The PDK used here is ASAP7 with modified .lib files: the timing, capacitance and power values were changed, while the .lef, .gds and wire RC files are unchanged. All results below are for the modified .lib, and differ from what the original PDK gives.

`config.mk`:
```
export PLATFORM = asap7
export DESIGN_NAME = ternary_weight_loader
export DESIGN_NICKNAME = d
export VERILOG_FILES = /design/src/rtl/ternary_pkg.sv /design/src/rtl/ternary_load_chk.sv /design/src/rtl/ternary_weight_loader.sv
export SDC_FILE = /design/constraint.sdc
export NUM_CORES = 1
export LEC_CHECK = 0
export ABC_CLOCK_PERIOD_IN_PS = 535
export BUFFER_PORTS_ARGS = -buffer_cell BUFx2_ASAP7_75t_R
export CAP_MARGIN = 20
export CORE_ASPECT_RATIO = 0.75
export CORE_UTILIZATION = 50
export CORNER = TC
export DETAILED_ROUTE_END_ITERATION = 8
export PLACE_DENSITY = 0.8
export SETUP_SLACK_MARGIN = 30.0
export SYNTH_ARGS = -nofsm -noshare
export SYNTH_HDL_FRONTEND = slang
export SYNTH_SLANG_ARGS = --single-unit
export TC_NLDM_LIB_FILES = /design/modified/asap7sc7p5t_AO_RVT_TT_nldm_211120.lib /design/modified/asap7sc7p5t_INVBUF_RVT_TT_nldm_220122.lib /design/modified/asap7sc7p5t_OA_RVT_TT_nldm_211120.lib /design/modified/asap7sc7p5t_SIMPLE_RVT_TT_nldm_211120.lib /design/modified/asap7sc7p5t_SEQ_RVT_TT_nldm_220123.lib
```
`constraint.sdc`:
```
# times in ps, capacitances in fF
create_clock -name clk -period 535 [get_ports clk]
set_input_delay 107 -clock clk [delete_from_list [all_inputs] [get_ports clk]]
set_output_delay 107 -clock clk [all_outputs]
set_load 2 [all_outputs]
```
`src/rtl/ternary_pkg.sv`:
```
// Shared types and helpers for the ternary weight loader.
// State encoding, weight width and row addressing.
package ternary_pkg;

  typedef enum logic [1:0] {
    IDLE = 2'd0,
    LOAD = 2'd1,
    CHK  = 2'd2,
    DONE = 2'd3
  } state_t;

  localparam int W_BITS = 2;

  localparam logic [W_BITS-1:0] ZERO = 2'b00;
  localparam logic [W_BITS-1:0] POS  = 2'b01;
  localparam logic [W_BITS-1:0] NEG  = 2'b11;

  function automatic int row_offset(
    input int i,
    input int out_len
  );
    return i * W_BITS * out_len;
  endfunction

endpackage

```
`src/rtl/ternary_load_chk.sv`:
```
// Running XOR of accepted data beats and compare against a checksum beat.
// Only instantiated when LOAD_CHECKSUM_EN is defined.
module ternary_load_chk
  import ternary_pkg::*;
#(
  parameter int W = 16
) (
  input  logic         clk,
  input  logic         rst_n,
  input  logic         clr,
  input  logic         acc,
  input  logic [W-1:0] data,
  output logic         match
);

  logic [W-1:0] xor_q;

  always_ff @(posedge clk or negedge rst_n) begin
    if (!rst_n) begin
      xor_q <= '0;
    end else if (clr) begin
      xor_q <= '0;
    end else if (acc) begin
      xor_q <= xor_q ^ data;
    end
  end

  assign match = (data == xor_q);

endmodule

```
`src/rtl/ternary_weight_loader.sv`:
```
// Ternary weight bank loader: start, one bit-slice per beat, done pulse.
// Optional LOAD_CHECKSUM_EN adds a trailing XOR checksum beat.
module ternary_weight_loader
  import ternary_pkg::*;
#(
  parameter int MAX_IN_LEN  = 16,
  parameter int MAX_OUT_LEN = 8
) (
  input  logic                                  clk,
  input  logic                                  rst_n,
  input  logic                                  ena,
  input  logic                                  start,
  input  logic [MAX_IN_LEN-1:0]                 in_data,
  input  logic                                  in_valid,
  output logic                                  in_ready,
  output logic [2*MAX_IN_LEN*MAX_OUT_LEN-1:0]   uo_weights,
  output logic                                  uo_done,
  output logic                                  uo_busy,
`ifdef LOAD_CHECKSUM_EN
  output logic                                  uo_chk_err,
`endif
  output logic                                  uo_weights_valid
);

  localparam int BEATS = W_BITS * MAX_OUT_LEN;
  localparam int CNT_W = $clog2(BEATS);
  localparam int BANK  = 2 * MAX_IN_LEN * MAX_OUT_LEN;
  localparam int IDX_W = $clog2(BANK);
  localparam logic [CNT_W-1:0] LAST = CNT_W'(BEATS - 1);

  state_t           state, state_d;
  logic [CNT_W-1:0] count, cnt_d;
  logic             wr;
  logic             start_acc;
  logic             set_wv;

`ifdef LOAD_CHECKSUM_EN
  logic chk_hs;
  logic chk_match;
  logic chk_err_q;

  ternary_load_chk #(
    .W (MAX_IN_LEN)
  ) u_chk (
    .clk   (clk),
    .rst_n (rst_n),
    .clr   (start_acc),
    .acc   (wr),
    .data  (in_data),
    .match (chk_match)
  );

  assign uo_chk_err = chk_err_q;
`endif

  always_comb begin
    state_d   = state;
    cnt_d     = count;
    in_ready  = 1'b0;
    uo_done   = 1'b0;
    wr        = 1'b0;
    start_acc = 1'b0;
    set_wv    = 1'b0;
`ifdef LOAD_CHECKSUM_EN
    chk_hs    = 1'b0;
`endif
    if (ena) begin
      unique case (state)
        IDLE: begin
          if (start) begin
            state_d   = LOAD;
            cnt_d     = '0;
            start_acc = 1'b1;
          end
        end
        LOAD: begin
          in_ready = 1'b1;
          if (in_valid) begin
            wr = 1'b1;
            if (count == LAST) begin
              cnt_d = '0;
`ifdef LOAD_CHECKSUM_EN
              state_d = CHK;
`else
              state_d = DONE;
`endif
            end else begin
              cnt_d = count + 1'b1;
            end
          end
        end
        CHK: begin
`ifdef LOAD_CHECKSUM_EN
          in_ready = 1'b1;
          if (in_valid) begin
            chk_hs  = 1'b1;
            state_d = DONE;
          end
`else
          state_d = IDLE;
`endif
        end
        DONE: begin
          uo_done = 1'b1;
          state_d = IDLE;
`ifdef LOAD_CHECKSUM_EN
          // a failed checksum still pulses done but never validates the bank
          set_wv  = ~chk_err_q;
`else
          set_wv  = 1'b1;
`endif
        end
        default: state_d = IDLE;
      endcase
    end
  end

  assign uo_busy = (state == LOAD) || (state == CHK);

  always_ff @(posedge clk or negedge rst_n) begin
    if (!rst_n) begin
      state <= IDLE;
      count <= '0;
    end else begin
      state <= state_d;
      count <= cnt_d;
    end
  end

  always_ff @(posedge clk or negedge rst_n) begin
    if (!rst_n) begin
      uo_weights_valid <= 1'b0;
    end else if (start_acc) begin
      uo_weights_valid <= 1'b0;
    end else if (set_wv) begin
      uo_weights_valid <= 1'b1;
    end
  end

`ifdef LOAD_CHECKSUM_EN
  always_ff @(posedge clk or negedge rst_n) begin
    if (!rst_n) begin
      chk_err_q <= 1'b0;
    end else if (start_acc) begin
      chk_err_q <= 1'b0;
    end else if (chk_hs && !chk_match) begin
      chk_err_q <= 1'b1;
    end
  end
`endif

  // stale bits are never cleared on start; each beat overwrites its column
  always_ff @(posedge clk or negedge rst_n) begin
    if (!rst_n) begin
      uo_weights <= '0;
    end else if (wr) begin
      for (int i = 0; i < MAX_IN_LEN; i++) begin
        uo_weights[IDX_W'(row_offset(i, MAX_OUT_LEN) + int'(count))]
          <= in_data[i];
      end
    end
  end

endmodule
```
`asap7_excerpts/config.mk`:
```
# From asap7/config.mk (excerpt)
# A value set with ?= is a default, which the design's own settings replace.
export DONT_USE_CELLS          = *x1p*_ASAP7* *xp*_ASAP7*
export DONT_USE_CELLS          += SDF* ICG*
export IO_PLACER_H             ?= M4
export IO_PLACER_V             ?= M5
export PLACE_DENSITY ?= 0.60
export MIN_ROUTING_LAYER       ?= M2
export MIN_CLK_ROUTING_LAYER   ?= M4
export MAX_ROUTING_LAYER       ?= M7
```
`asap7_excerpts/tech.lef`:
```
# From asap7/lef/asap7_tech_1x_201209.lef (excerpt)
LAYER M2
  TYPE ROUTING ;
  DIRECTION HORIZONTAL ;
  WIDTH 0.018 ;
  PITCH 0.045 0.036 ;
END M2
LAYER M3
  TYPE ROUTING ;
  DIRECTION VERTICAL ;
  PITCH 0.036 ;
  WIDTH 0.018 ;
END M3
LAYER M4
  TYPE ROUTING ;
  DIRECTION HORIZONTAL ;
  PITCH 0.048 ;
  WIDTH 0.024 ;
END M4
LAYER M5
  TYPE ROUTING ;
  DIRECTION VERTICAL ;
  PITCH 0.048 ;
  WIDTH 0.024 ;
END M5
LAYER M6
  TYPE ROUTING ;
  DIRECTION HORIZONTAL ;
  PITCH 0.064 ;
  WIDTH 0.032 ;
END M6
LAYER M7
  TYPE ROUTING ;
  DIRECTION VERTICAL ;
  PITCH 0.064 ;
  WIDTH 0.032 ;
  TYPE ROUTING ;
  DIRECTION VERTICAL ;
END M7
# From asap7/lef/asap7sc7p5t_28_R_1x_220121a.lef (excerpt)
SITE asap7sc7p5t
  CLASS CORE ;
  SIZE 0.054 BY 0.270 ;
END asap7sc7p5t
```
`asap7_excerpts/setRC.tcl`:
```
# From asap7/setRC.tcl (excerpt)
# kohm/um and fF/um, for estimates until the routed wires are extracted.
set_layer_rc -layer M2 -resistance 4.62311E-02 -capacitance 1.84542E-01
set_layer_rc -layer M3 -resistance 3.63251E-02 -capacitance 1.53955E-01
set_layer_rc -layer M4 -resistance 2.03083E-02 -capacitance 1.89434E-01
set_layer_rc -layer M5 -resistance 1.93005E-02 -capacitance 1.71593E-01
set_layer_rc -layer M6 -resistance 1.18619E-02 -capacitance 1.76146E-01
set_layer_rc -layer M7 -resistance 1.25311E-02 -capacitance 1.47030E-01
set_wire_rc -signal -resistance 3.23151E-02 -capacitance 1.73323E-01
set_wire_rc -clock -resistance 5.13971E-02 -capacitance 1.44549E-01
```
`asap7_excerpts/modified/cells.lib`:
```
/* Modified .lib (not the original ASAP7 values) */
/* An excerpt, not the whole library; the values are the modified ones that the flow read. Cells:
   for some kinds of gate, the type with the most total area after synthesis of run 1. It also
   covers part of the worst setup path after layout of run 1. Some of that path's arcs have their
   delay table, with only the index points near the path's slews and loads. The other tables are
   samples, cut to their first index points. All files have the units and conditions of the first.
   Everything else is left out. */
/* /design/modified/asap7sc7p5t_AO_RVT_TT_nldm_211120.lib (modified) */
library (asap7sc7p5t_AO_RVT_TT_nldm_211120) {
  delay_model : table_lookup;
  capacitive_load_unit (1,ff);
  leakage_power_unit : "1pW";
  time_unit : "1ps";
  voltage_unit : "1V";
  nom_voltage : 0.7;
  lu_table_template (delay_template_7x7_x1) {
    variable_1 : input_net_transition;
    variable_2 : total_output_net_capacitance;
  }
  power_lut_template (power_template_7x7_x1) {
    variable_1 : input_transition_time;
    variable_2 : total_output_net_capacitance;
  }
  cell (AO21x1_ASAP7_75t_R) {
    area : 0.08748;
    leakage_power () {
      value : 111.626;
    }
    pin (Y) {
      direction : output;
      function : "(A1 * A2) + (B)";
      max_capacitance : 46.08;
      timing () {
        related_pin : "A1";
        timing_sense : positive_unate;
        timing_type : combinational;
        cell_rise (delay_template_7x7_x1) {
          index_1 ("5, 10, 20");
          index_2 ("0.72, 1.44, 2.88");
          values ( \
            "18.3431, 21.9433, 28.4854", \
            "19.5619, 23.1604, 29.6965", \
            "21.8008, 25.4031, 31.9525" \
          );
        }
      }
      internal_power () {
        related_pin : "B";
        when : "(!A1 * !A2)";
        rise_power (power_template_7x7_x1) {
          index_1 ("5, 10, 20");
          index_2 ("0.72, 1.44");
          values ( \
            "0.139479, 0.145074", \
            "0.133739, 0.139017", \
            "0.128114, 0.132562" \
          );
        }
      }
    }
    pin (A1) {
      direction : input;
      capacitance : 0.556025;
    }
    pin (A2) {
      direction : input;
      capacitance : 0.57002;
    }
    pin (B) {
      direction : input;
      capacitance : 0.570737;
    }
  }
}
/* /design/modified/asap7sc7p5t_INVBUF_RVT_TT_nldm_220122.lib (modified) */
library (asap7sc7p5t_INVBUF_RVT_TT_nldm_211120) {
  lu_table_template (delay_template_7x7_x1) {
    variable_1 : input_net_transition;
    variable_2 : total_output_net_capacitance;
  }
  power_lut_template (power_template_7x7_x1) {
    variable_1 : input_transition_time;
    variable_2 : total_output_net_capacitance;
  }
  cell (BUFx2_ASAP7_75t_R) {
    area : 0.0729;
    leakage_power () {
      value : 98.2267;
    }
    pin (Y) {
      direction : output;
      function : "A";
      max_capacitance : 92.16;
      timing () {
        related_pin : "A";
        timing_sense : positive_unate;
        timing_type : combinational;
        cell_rise (delay_template_7x7_x1) {
          index_1 ("5, 10, 20");
          index_2 ("1.44, 2.88, 5.76");
          values ( \
            "17.1391, 20.4947, 26.5415", \
            "18.9382, 22.2233, 28.3809", \
            "22.2077, 25.515, 31.5351" \
          );
        }
      }
      internal_power () {
        related_pin : "A";
        rise_power (power_template_7x7_x1) {
          index_1 ("5, 10");
          index_2 ("1.44, 2.88, 5.76");
          values ( \
            "0.194648, 0.203956, 0.212362", \
            "0.190566, 0.199101, 0.20862" \
          );
        }
      }
    }
    pin (A) {
      direction : input;
      capacitance : 0.694563;
    }
  }
  cell (INVx1_ASAP7_75t_R) {
    area : 0.04374;
    leakage_power () {
      value : 38.8807;
    }
    pin (Y) {
      direction : output;
      function : "!A";
      max_capacitance : 46.08;
    }
    pin (A) {
      direction : input;
      capacitance : 0.712917;
    }
  }
  cell (INVx2_ASAP7_75t_R) {
    area : 0.05832;
    pin (Y) {
      direction : output;
      function : "!A";
      max_capacitance : 92.16;
      timing () {
        related_pin : "A";
        timing_sense : negative_unate;
        timing_type : combinational;
        cell_rise (delay_template_7x7_x1) {
          index_1 ("80, 160");
          index_2 ("5.76, 11.52, 23.04");
          values ( \
            "33.9093, 47.9434, 68.9555", \
            "46.5141, 65.9329, 94.0801" \
          );
        }
      }
    }
    pin (A) {
      direction : input;
      capacitance : 1.37173;
    }
  }
}
/* /design/modified/asap7sc7p5t_OA_RVT_TT_nldm_211120.lib (modified) */
library (asap7sc7p5t_OA_RVT_TT_nldm_211120) {
  lu_table_template (delay_template_7x7_x1) {
    variable_1 : input_net_transition;
    variable_2 : total_output_net_capacitance;
  }
  cell (OA21x2_ASAP7_75t_R) {
    area : 0.10206;
    leakage_power () {
      value : 97.8021;
    }
    pin (Y) {
      direction : output;
      function : "(A1 * B) + (A2 * B)";
      max_capacitance : 92.16;
      timing () {
        related_pin : "A1";
        timing_sense : positive_unate;
        timing_type : combinational;
        cell_rise (delay_template_7x7_x1) {
          index_1 ("5, 10");
          index_2 ("1.44, 2.88");
          values ( \
            "17.459, 20.5115", \
            "18.7178, 21.7683" \
          );
        }
      }
    }
    pin (A1) {
      direction : input;
      capacitance : 0.621246;
    }
    pin (A2) {
      direction : input;
      capacitance : 0.655078;
    }
    pin (B) {
      direction : input;
      capacitance : 0.641372;
    }
  }
}
/* /design/modified/asap7sc7p5t_SIMPLE_RVT_TT_nldm_211120.lib (modified) */
library (asap7sc7p5t_SIMPLE_RVT_TT_nldm_211120) {
  lu_table_template (delay_template_7x7_x1) {
    variable_1 : input_net_transition;
    variable_2 : total_output_net_capacitance;
  }
  cell (AND3x1_ASAP7_75t_R) {
    area : 0.08748;
    leakage_power () {
      value : 71.5396;
    }
    pin (Y) {
      direction : output;
      function : "(A * B * C)";
      max_capacitance : 46.08;
      timing () {
        related_pin : "B";
        timing_sense : positive_unate;
        timing_type : combinational;
        cell_rise (delay_template_7x7_x1) {
          index_1 ("40, 80");
          index_2 ("0.72, 1.44");
          values ( \
            "25.7174, 28.9858", \
            "30.679, 33.9692" \
          );
        }
      }
    }
    pin (A) {
      direction : input;
      capacitance : 0.784374;
    }
    pin (B) {
      direction : input;
      capacitance : 0.73551;
    }
    pin (C) {
      direction : input;
      capacitance : 0.734546;
    }
  }
  cell (NAND2x1_ASAP7_75t_R) {
    area : 0.08748;
    leakage_power () {
      value : 49.2672;
    }
    pin (Y) {
      direction : output;
      function : "(!A) + (!B)";
      max_capacitance : 46.08;
      timing () {
        related_pin : "A";
        timing_sense : negative_unate;
        timing_type : combinational;
        cell_rise (delay_template_7x7_x1) {
          index_1 ("5, 10, 20");
          index_2 ("0.72, 1.44");
          values ( \
            "10.9997, 14.1418", \
            "12.818, 16.0632", \
            "16.6957, 19.8798" \
          );
        }
      }
    }
    pin (A) {
      direction : input;
      capacitance : 1.11891;
    }
    pin (B) {
      direction : input;
      capacitance : 1.11907;
    }
  }
  cell (NOR2x1_ASAP7_75t_R) {
    area : 0.08748;
    leakage_power () {
      value : 61.5471;
    }
    pin (Y) {
      direction : output;
      function : "(!A * !B)";
      max_capacitance : 46.08;
      timing () {
        related_pin : "A";
        timing_sense : negative_unate;
        timing_type : combinational;
        cell_rise (delay_template_7x7_x1) {
          index_1 ("5, 10, 20");
          index_2 ("0.72, 1.44");
          values ( \
            "10.4457, 13.6034", \
            "12.138, 15.3206", \
            "14.8248, 18.3663" \
          );
        }
      }
    }
    pin (A) {
      direction : input;
      capacitance : 1.41192;
    }
    pin (B) {
      direction : input;
      capacitance : 1.43422;
    }
  }
  cell (OR3x1_ASAP7_75t_R) {
    area : 0.08748;
    leakage_power () {
      value : 56.3083;
    }
    pin (Y) {
      direction : output;
      function : "(A) + (B) + (C)";
      max_capacitance : 46.08;
      timing () {
        related_pin : "A";
        timing_sense : positive_unate;
        timing_type : combinational;
        cell_rise (delay_template_7x7_x1) {
          index_1 ("5, 10");
          index_2 ("0.72, 1.44");
          values ( \
            "18.7596, 23.0746", \
            "21.1224, 25.4292" \
          );
        }
      }
    }
    pin (A) {
      direction : input;
      capacitance : 0.768962;
    }
    pin (B) {
      direction : input;
      capacitance : 0.718981;
    }
    pin (C) {
      direction : input;
      capacitance : 0.719352;
    }
  }
  cell (TIEHIx1_ASAP7_75t_R) {
    area : 0.04374;
    leakage_power () {
      value : 0.640088;
    }
    pin (H) {
      direction : output;
      function : "1";
    }
  }
  cell (XOR2x2_ASAP7_75t_R) {
    area : 0.16038;
    leakage_power () {
      value : 136.398;
    }
    pin (Y) {
      direction : output;
      function : "(A * !B) + (!A * B)";
      max_capacitance : 92.16;
      timing () {
        related_pin : "A";
        timing_sense : positive_unate;
        timing_type : combinational;
        when : "!B";
        cell_rise (delay_template_7x7_x1) {
          index_1 ("5, 10, 20");
          index_2 ("1.44, 2.88");
          values ( \
            "25.533, 29.8633", \
            "26.8701, 31.1975", \
            "29.3494, 33.6566" \
          );
        }
      }
    }
    pin (A) {
      direction : input;
      capacitance : 1.26155;
    }
    pin (B) {
      direction : input;
      capacitance : 1.33168;
    }
  }
}
/* /design/modified/asap7sc7p5t_SEQ_RVT_TT_nldm_220123.lib (modified) */
library (asap7sc7p5t_SEQ_RVT_TT_nldm_220123) {
  lu_table_template (delay_template_7x7) {
    variable_1 : input_net_transition;
    variable_2 : total_output_net_capacitance;
  }
  power_lut_template (passive_power_template_7x1) {
    variable_1 : input_transition_time;
  }
  cell (DFFASRHQNx1_ASAP7_75t_R) {
    area : 0.37908;
    leakage_power () {
      value : 193.332;
    }
    pin (QN) {
      direction : output;
      function : "IQN";
      max_capacitance : 46.08;
      timing () {
        related_pin : "CLK";
        timing_sense : non_unate;
        timing_type : rising_edge;
        cell_fall (delay_template_7x7) {
          index_1 ("5, 10, 20");
          index_2 ("5.76, 11.52, 23.04");
          values ( \
            "96.7744, 122.712, 169.244", \
            "98.8494, 124.793, 171.32", \
            "102.885, 128.831, 175.36" \
          );
        }
      }
    }
    pin (CLK) {
      direction : input;
      capacitance : 0.490673;
      internal_power () {
        when : "(!D * !RESETN * !SETN * !QN)";
        rise_power (passive_power_template_7x1) {
          index_1 ("5, 10, 20");
          values ( \
            "0.37649, 0.372392, 0.365511" \
          );
        }
      }
    }
    pin (D) {
      direction : input;
      capacitance : 0.59538;
    }
    pin (RESETN) {
      direction : input;
      capacitance : 0.784177;
    }
    pin (SETN) {
      direction : input;
      capacitance : 1.14422;
    }
    ff (IQN,IQNN) {
      clear : "!SETN";
      clocked_on : "CLK";
      next_state : "!D";
      preset : "!RESETN";
    }
  }
}
```
Results with the modified .lib:
======== Yosys cells after proc, flatten, opt, wreduce, memory -nomap -nowiden ========
Index checks and enable logic that the tools add are counted.
word-level totals
  register bits after elaboration ......... 263
  input port bits ......................... 21
  output and inout bits ................... 260
cells by class
  equality and inequality tests ........... 7
  mux-type cells .......................... 68
  add/subtract/negate cells ............... 16
  $lt $le $gt $ge ......................... 32
  reductions and logical operators ........ 23
operators by type and width
  kind                   count
  $bwmux W256            16
  $demux W1 S8           15
  $lt A8 B10 Y1 const B  12
  $ge A8 B1 Y1 const B   12
  $add A8 B4 Y8 const A  8
  $add A7 B4 Y8 const A  4
  $mux W1                28
  $lt A7 B9 Y1 const B   2
  $logic_and A1 B1 Y1    16
  $add A6 B4 Y7 const A  2
  $ge A7 B1 Y1 const B   2
  $mux W4                3
  $lt A4 B9 Y1 const B   1
  $lt A6 B9 Y1 const B   1
  $pmux W4 S2            1
  $reduce_and A4 Y1      2
  $add A5 B4 Y6 const A  1
  $ge A6 B1 Y1 const B   1
  $mux W2                3
  $ne A2 B2 Y1 const B   3
  $pmux W2 S3            1
  $add A4 B1 Y4 const B  1
  $demux W1 S4           1
  $eq A2 B2 Y1 const B   2
  7 further kinds        8

======== Logic depth before layout (Yosys ltp) ========
Gate-level depths: netlist of run 1.
  depth after elaboration ................. 20
  gate-level depth with buffers ........... 7

======== Worst setup path after synthesis of run 1 ========
No wires, ideal clock.
  kind .................................... input to register
  start point ............................. input ena
  end point ............................... register uo_weights[120]
  slack ................................... 213.7 ps
  required time ........................... 509.8 ps
  cell stages on the path ................. 7
  buffers on the path ..................... 3
  library setup time ...................... 25.2 ps
  arrival time ............................ 296.1 ps
  cell sequence ........................... BUFx3 -> AND2x2 -> AND4x1 -> BUFx2 -> BUFx2 -> AND3x1 -> AO21x1
on the way
  cells in the longest elaborated chain, start to end .. 1
ends and longest elaborated chain
  item                    RTL line                      text
  start: declaration      ternary_weight_loader.sv:11   input logic ena,
  $mux W1                 ternary_weight_loader.sv:67   if (ena) begin
  end signal: assignment  ternary_weight_loader.sv:155  uo_weights <= '0;
  end: declaration        ternary_weight_loader.sv:16   output logic [2*MAX_IN_LEN*MAX_OUT_LEN-1:0] uo_weights,
Every way passes these cells.
A chain may end at the register's enable or synchronous reset.

======== Worst setup path in the final report of run 1 ========
  start point ............................. register state[0]
  end point ............................... output uo_done
on the way
  cells in the longest elaborated chain, start to end .. 3
ends and longest elaborated chain
  item                      RTL line                      text
  start: declaration        ternary_weight_loader.sv:31   state_t state, state_d;
  start signal: assignment  ternary_weight_loader.sv:125  state <= state_d;
  $eq A2 B2 Y1              ternary_weight_loader.sv:68   unique case (state)
  $mux W1                   ternary_weight_loader.sv:68
  $mux W1                   ternary_weight_loader.sv:67
  end: declaration          ternary_weight_loader.sv:17   output logic uo_done,
Every way passes these cells.

======== Use of the excerpt's cells after synthesis of run 1 ========
instances and area
  cell                           count  area (um^2)
  DFFASRHQNx1                    135    51.176
  BUFx2                          159    11.591
  AO21x1                         114    9.973
  AND3x1                         109    9.535
  INVx1                          135    5.905
  NAND2x1                        33     2.887
  OA21x2                         20     2.041
  NOR2x1                         12     1.050
  OR3x1                          4      0.350
  XOR2x2                         1      0.160
  INVx2                          1      0.058
  TIEHIx1                        1      0.044
  types not in the excerpt (14)  33     3.776
  total                          757    98.546

======== Cell delays on the worst setup path of the routed design of run 1 ========
Extracted parasitics: loads include the wires, and delays are computed at the effective capacitance, not at the whole load.
start of the path
  kind .................................... register to output
  clock arrival at the launching flip-flop .. 94.2 ps
arcs
  cell         arc        edge in and out  input wire delay (ps)  input transition (ps)  fanout  load capacitance (fF)  cell delay (ps)
  DFFASRHQNx1  CLK -> QN  rise -> fall     0.0                    17.9                   9       9.71                   119.1
  INVx2        A -> Y     fall -> rise     0.3                    103.7                  10      9.62                   47.1
  AND3x1       B -> Y     rise -> rise     1.9                    62.9                   1       1.08                   30.2
  BUFx2        A -> Y     rise -> rise     0.1                    14.3                   1       2.20                   22.0
end of the path
  arrival time ............................ 315.0 ps
  required time ........................... 428.0 ps
  slack ................................... 113.0 ps

Results with the modified .lib:
==> results of run 1 <==
[per-stage QoR]
| stage | util [%] | hold WS [ps] |
|---|---|---|
| after floorplan | - | 77.7 |
| after global routing | 60.5 | 17.3 |
| final | 60.5 | 16.1 |
| after CTS | 60.5 | 34.5 |
| after detailed placement | 57.6 | 79.6 |
| after global placement | 57.6 | 80.6 |
[where the power goes]
group | switching, mW | internal (mW)
clock network | 0.138 | 0.225
registers | 0.0663 | 0.634
logic | 0.335 | 0.285
total | 0.539 | 1.14
[final cells by class]
class | instances | area share [%]
sequential | 135 | 44.1
clock buffer | 26 | 4.43
inverter | 136 | 5.13
multi-input combinational | 315 | 24.4
clock inverter | 6 | 0.414
tie | 263 | 9.91
tap | 88 | 2.21
timing repair buffer | 147 | 9.39
[worst reg2reg max path, stage by stage, from the launching register on]
cell,delay [ps]
DFFASRHQNx1,119
INVx2,47
AND4x1,66
BUFx3,65
NAND2x1,60
AO21x1,36
[cell usage after synthesis (all sizes together)]
cell type	instances	area [um^2]
BUF	169	12.9
INV	136	5.96
DFFASRHQN	135	51.2
AO21	114	9.97
AND3	109	9.54
NAND2	33	2.89
OA21	20	2.04
NOR2	12	1.05
AND2	8	0.700
AND4	4	0.408
OR3	4	0.350
OR4	2	0.204
OR5	2	0.233
AND5	1	0.292
AO32	1	0.117
AOI21	1	0.117
OA211	1	0.117
OAI21	1	0.117
OR2	1	0.0875
TIEHI	1	0.0437
TIELO	1	0.0437
XOR2	1	0.160
[cell families (layout without fill, tap and decap cells)]
kind of cell	after synthesis	after routing	share of synthesized area, %
buffers and inverters	305	315	19.2
xor gates and xnor gates	1	1	0.163
DFF	135	135	51.9
AOI/OAI and AO/OA	138	138	12.7
and+or+nand+nor	176	176	16.0
other	2	263	0.0888
[sequential cells by signal (all words and copies together), names as in the netlist]
| name | count |
|---|---|
| count | 4 |
| uo_weights | 128 |
| uo_weights_valid | 1 |
| state | 2 |
[path summary, 6_finish.rpt]
path / end / slack, ps / depth (start not counted)
max reg2reg: uo_weights[35] / 130 / 5
max: uo_done / 113 / 3
min reg2reg: uo_weights[39] / 80 / 2
min in group clk: state[0] / 46 / 3
max in group asynchronous: uo_weights[87] / 381 / 2
min: uo_weights[33] / 16 / 1
[layer usage]
| layer | wire length (um) | GRT usage [%] | vias to the layer above |
|---|---|---|---|
| M4 | 361 | 4.73 | 196 |
| M1 | - | - | 2503 |
| M3 | 932 | 17.5 | 736 |
| M6 | 0 | 0 | 0 |
| M7 | 0 | 0 | - |
| M2 | 691 | 23.2 | 3622 |
| M5 | 158 | 4.04 | 0 |
==> metrics, run 1 <==
outcome=finished clean; Die ar.=258 um^2; non-filler cells, final=1116; Mapped Area=98.5 um^2; drt via density=6.32; worst setup margin=113 ps; clock net sink count=135; top cell family by delay on the critical path=flip-flops; r2r startpoint=state[0]; global route total overflow=0; Worst path slowest cell=DFFASRHQNx1; fraction of layout cells with a size suffix above 1=20.6%; fin crit share=78.9%; Setup Fix Bufs, Post-CTS=0; Worst Hold Class=in -> async; dpl cell area=111 um^2; post-synthesis sequential area ratio=51.9%; Slew HR=16.0%; Tot Pwr=1.68 mW; Clock transition at path regs=18 ps; final setup vio count=0; Initial DRT Pass Iterations=4; dpl cells=1084; leakage=55.4 nW; die height=14.2 um; WL per Instance=1.92 um; Final Max Slew Viols=0; f_max=2370 MHz; Least-Margin Pin Slew=269 ps; core area=192 um^2; gpl congestion=0.549; endpoint class of the critical path=output port; most frequent cells in the layout=145 x BUFx2, 135 x INVx1, 135 x DFFASRHQNx1, 135 x TIEHIx1, 128 x TIELOx1; later-pin clock latency in the skew report=94 ps; Synth cell types=26; DP HPWL=1510 um; Period minus WS final=422 ps; area grow syn2layout=17.8%; final-stage net count=1036; Iter 0 DRT Violations=241; FILL cells=1013; # Max-Cap Violations=0; FF+latch count, synth=135; multi-input logic area=28.4 um^2; clock buffer count from CTS=17; # rows=44; endpoints failing hold=0; Hold Buf Count CTS=0; syn avg cell area=0.130 um^2; VDD IR max=0.00625 V; routed vias=7057; Die X=18.2 um; largest net degree at the start of global routing=72; Starting Density=51.4%; FF+latch area=51.2 um^2; post-CTS sizing=0; final instance area=116 um^2; element type at the critical path start=flop; CTS max path bufs=2; Critical Setup Path Class=reg -> out; clk root buf=BUFx4; pre-CTS setup slack=137 ps; number of global-route vias before repair=6319; CP Launch Point=state[0]; clock skew=8.02 ps; Worst Path Arrival=315 ps; routed wire length=2140 um; CTS HTree Levels=4; CP max FO=10; worst-path cell chain=INVx2, AND3x1, BUFx2; commonest non-fill, non-tap cell in the layout=BUFx2; pwr dens=14500 nW/um^2; GRT Overall Usage=9.92%; IO Count=281; Crit path required time=428 ps; Worst Path Buf+Inv=2; Synth Warn #=1; Residual DRC=0; CTS tree=done; Critical Path Max Stage Delay=119 ps; first-pass GRT wire length=3230 um; RSZ-0062 raised after global routing=false; Syn Inst Count=757; total negative slack=0 ps; port bufs=144; antenna cells=0; Post-DRT Antenna Nets=0
(Power assumes the default switching activity.)
==> inputs of run 2 (changes only) <==
Settings changed: ABC_CLOCK_PERIOD_IN_PS 535 to 350, CORE_UTILIZATION 50 to 46, PLACE_DENSITY 0.8 to 0.78.
Clock period 535 ps to 350 ps, I/O delays scaled along.
Results with the modified .lib:
==> metrics, run 2 (synthesis gave the netlist of run 1 again) <==
WL per Instance=1.98 um; gpl congestion=0.547; CTS HTree Levels=4; port bufs=144; # rows=46; total negative slack=0 ps; core area=209 um^2; largest net degree at the start of global routing=60; Die X=18.9 um; Residual DRC=0; Internal=1.70 mW; number of global-route vias before repair=6463; Crit path required time=280 ps; drt via density=6.35; # Max-Cap Violations=0; Worst Hold Class=in -> reg; Critical Setup Path Class=reg -> out; VDD IR max=0.00490 V; CP Launch Point=state[1]; f_max=2980 MHz; Initial DRT Pass Iterations=4; outcome=finished clean; Tot Pwr=2.55 mW; max reg flops=128; pre-CTS setup slack=27.6 ps; fin crit share=95.9%; global route total overflow=0; most frequent cells in the layout=144 x BUFx2, 135 x DFFASRHQNx1, 135 x TIEHIx1; Starting Density=47.1%; RSZ-0062 raised after global routing=true; area grow syn2layout=20.2%; CTS max path bufs=2; final-stage net count=1063; antenna cells=0; Worst path slowest cell=DFFASRHQNx1; endpoint class of the critical path=output port; GRT Overall Usage=9.86%; Iter 0 DRT Violations=183; Critical Path Max Stage Delay=79 ps; DP HPWL=1610 um; worst-path cell chain=BUFx3, XOR2x2, BUFx3; crit-path most repeated cell=BUFx3; hold_sp=start; clk root buf=BUFx4; pwr dens=21600 nW/um^2; routed wire length=2280 um; Slew HR=55.9%; combinational share of power=39.5%; Clock transition at path regs=16 ps; Worst Path Arrival=266 ps; endpoints failing hold=0; CTS tree=done; clock skew=6.12 ps; element type at the critical path start=flop; Biggest register=uo_weights; Least-Margin Pin Slew=141 ps; later-pin clock latency in the skew report=93 ps; worst setup margin=14.2 ps; die height=14.7 um; Final Hold Slack=12.6 ps; r2r startpoint=count[3]; clock share of power=19.1%; first-pass GRT wire length=3390 um; net switching power figure=0.849 mW; Final Max Slew Viols=0; FILL cells=1119; IO Count=281; biggest regs=uo_weights: 128 flops, count: 4 flops, state: 2 flops; fraction of layout cells with a size suffix above 1=23.1%; commonest non-fill, non-tap cell in the layout=BUFx2; final setup vio count=0; routed vias=7280; CP max FO=5; Post-DRT Antenna Nets=0; leakage=58.6 nW; Die ar.=277 um^2; Period minus WS final=336 ps; clock buffer count from CTS=17; clock net sink count=135; Layout Utilization=56.6%; Switching Share=33.3%; sequential fraction of design power=41.4%
-- run 2: changes by cell type in the layout (fill, tap and decap cells not counted), moves of 2 or more --
cell     change
NAND2x2      +4
BUFx6f       +7
NAND2x1      -4
INVx5        +2
BUFx3       +21
INVx3        -2
BUFx8        -3
INVx6        +2
INVx4        +4
BUFx16f      -3
-- run 2: area by class of cell --
| cell class | count | area, um^2 | area share, % |
|---|---|---|---|
| sequential | 135 | 51.2 | 43.2 |
| clock buffer | 21 | 3.81 | 3.21 |
| clock inverter | 11 | 1.04 | 0.874 |
| timing repair buffer | 174 | 13.7 | 11.5 |
| inverter | 136 | 6.01 | 5.07 |
| tap | 92 | 2.68 | 2.26 |
| tie | 263 | 11.5 | 9.71 |
| multi-input combinational | 315 | 28.6 | 24.2 |
-- run 2: critical path: cells and delay by family, from the launching register on --
kind      cells  cell delay, ps
xor+xnor      1              40
buf+inv       2              53
flops         1              79
-- run 2: through the flow --
stage          cell area (um^2)  instances
4_1_cts                     118       1145
5_1_grt                     118       1147
3_5_place_dp                112       1105
3_3_place_gp                112       1105
6_report                    118       1147
2_1_floorplan               110       1018
-- run 2: path summary, 6_finish.rpt --
path / to / slack, ps / depth (start not counted)
setup reg to reg: uo_weights[106] / 37 / 5
hold / removal: state[0] / 13 / 3
max in group asynchronous: uo_weights[112] / 215 / 4
hold reg to reg: uo_weights[61] / 80 / 2
setup / recovery: uo_busy / 14 / 3
min in group asynchronous: uo_weights[1] / 17 / 3
-- run 2: power groups by stage --
stage / Clock (mW) / Combinational, mW / Sequential [mW]
after floorplan: 0 / 0.713 / 1.06
after global placement: 0 / 0.985 / 1.07
after detailed placement: 0 / 0.993 / 1.07
after CTS: 0.492 / 1.01 / 1.06
after global routing: 0.508 / 1.06 / 1.07
final: 0.488 / 1.01 / 1.06
-- run 2: routing by layer --
layer | GRT usage [%] | part of all wire [%] | up-vias | wire (um)
M4 | 3.41 | 13 | 212 | 293
M5 | 4.22 | 7.1 | 0 | 161
M2 | 22.8 | 35 | 3822 | 802
M6 | 0 | 0 | 0 | 0
M1 | - | - | 2557 | -
M3 | 18.3 | 45 | 689 | 1020
M7 | 0 | 0 | - | 0
-- run 2: timing repair --
item,4_1_cts,5_1_grt
setup buffers,7,1
hold endpoints to repair,38,4
hold buffers,1,1
pin swaps,1,2
resized for setup,8,4
cloned,0,0
endpoints found under the setup margin,30,27
==> inputs of run 3 (changes only) <==
Settings changed: CORE_UTILIZATION 46 to 47, CTS_BUF_LIST set to BUFx8_ASAP7_75t_R, PLACE_DENSITY 0.78 to 0.79.
Results with the modified .lib:
==> metrics, run 3 (synthesis gave the netlist of run 1 again) <==
outcome=finished clean; Crit path required time=280 ps; largest net degree at the start of global routing=56; Die ar.=272 um^2; Worst path slowest cell=DFFASRHQNx1; commonest non-fill, non-tap cell in the layout=BUFx2; CP max FO=8; R2R cell count=6; element type at the critical path start=flop; antenna cells=0; die height=14.5 um; area grow syn2layout=19.1%; Biggest register=uo_weights; CTS max path bufs=2; M2 wire length=735 um; r2r startpoint=state[0]; crit-path most repeated cell=BUFx3; leakage=56.9 nW; dpl cells=1105; endpoint class of the critical path=output port; DP HPWL=1590 um; GRT Overall Usage=9.73%; first-pass GRT wire length=3300 um; M3 WL=964 um; Final Max Slew Viols=0; Least-Margin Pin Slew=136 ps; total negative slack=0 ps; VDD IR max=0.00987 V; Worst Path Buf+Inv=2; clock skew=9.79 ps; gpl congestion=0.546; Die X=18.7 um; # Max-Cap Violations=0; RSZ-0062 raised after global routing=true; f_max=3120 MHz; worst setup margin=29.2 ps; fin crit share=91.7%; Residual DRC=0; top cell family by delay on the critical path=flip-flops; Post-DRT Antenna Nets=0; Final Hold Slack=8.97 ps; CP Launch Point=state[1]; core area=207 um^2; drt via density=6.26; CTS HTree Levels=4; CTS tree=done; M4 WL post-DR=356 um; pwr dens=21100 nW/um^2; fraction of layout cells with a size suffix above 1=22.8%; final-stage net count=1061; clk root buf=BUFx8; Worst Hold Class=in -> async; reg2reg setup slack=36 ps; dpl cell area=112 um^2; final setup vio count=0; later-pin clock latency in the skew report=72 ps; Starting Density=47.6%; # rows=46; number of global-route vias before repair=6342; Period minus WS final=321 ps; Iter 0 DRT Violations=246; Clock transition at path regs=17 ps; pre-CTS setup slack=21.2 ps; clock net sink count=135; biggest regs=uo_weights: 128 flops, count: 4 flops, state: 2 flops; routed vias=7173; Critical Path Max Stage Delay=79 ps; WL per Instance=1.92 um; worst-path cell chain=BUFx3, XOR2x2, BUFx3; FF-to-FF End=uo_weights[85]; clock buffer count from CTS=17; Layout Utilization=56.6%; Initial DRT Pass Iterations=4; Worst Path Arrival=251 ps; Slew HR=57.4%; most frequent cells in the layout=141 x BUFx2, 135 x DFFASRHQNx1, 135 x TIEHIx1; routed wire length=2200 um; max reg flops=128; Critical Setup Path Class=reg -> out; IO Count=281; port bufs=144; non-filler cells, final=1145; global route total overflow=0; endpoints failing hold=0; final instance area=117 um^2; Tot Pwr=2.48 mW
-- run 3: cell count changes in the layout (fill, tap and decap cells not counted), moves of 2 or more --
cell,previous run,this run
BUFx3,23,26
NAND2x1,29,31
INVx3,2,4
BUFx6f,8,4
NAND2x2,4,2
BUFx2,144,141
INVx2,1,5
INVx5,3,1
BUFx8,0,18
BUFx10,17,0
-- run 3: worst max path at each step --
stage / endpoint / slack, ps / cells past startpoint
2_1_floorplan: uo_weights[45] / 40 / 7
3_3_place_gp: uo_weights[98] / 23 / 6
3_5_place_dp: uo_weights[114] / 21 / 6
4_1_cts: uo_weights[66] / 28 / 5
5_1_grt: uo_busy / 23 / 3
6_report: uo_busy / 29 / 3
-- run 3: area by class of cell --
type                            instances  area, um^2
Clock buffer                           18        3.15
Clock inverter                         14        1.15
Fill cell                            1115        89.9
Inverter                              136        5.98
Multi-Input combinational cell        315        28.5
Sequential cell                       135        51.2
Tap cell                               92        2.68
Tie cell                              263        11.5
Timing Repair Buffer                  172        13.2
-- run 3: what timing repair did --
item | CTS | global route
resized for setup | 1 | 4
setup buffers | 2 | 6
pin swaps | 1 | 0
setup endpoints to repair | 11 | 23
hold buffers | 0 | 0
-- run 3: layer usage --
layer | GRT usage, % | share of wire, % | up-vias
M7 | 0 | 0 | -
M6 | 0 | 0 | 0
M4 | 4.21 | 16 | 195
M2 | 22.8 | 33 | 3678
M5 | 3.74 | 6.5 | 0
M3 | 17.6 | 44 | 747
M1 | - | - | 2553
-- run 3: power by group --
part | total [mW] | switching [mW] | internal [mW] | leakage, nW
registers | 1.05 | 0.0855 | 0.968 | 14.8
clock network | 0.422 | 0.205 | 0.217 | 4.09
logic | 1.00 | 0.538 | 0.463 | 38.0
total | 2.48 | 0.829 | 1.65 | 56.9
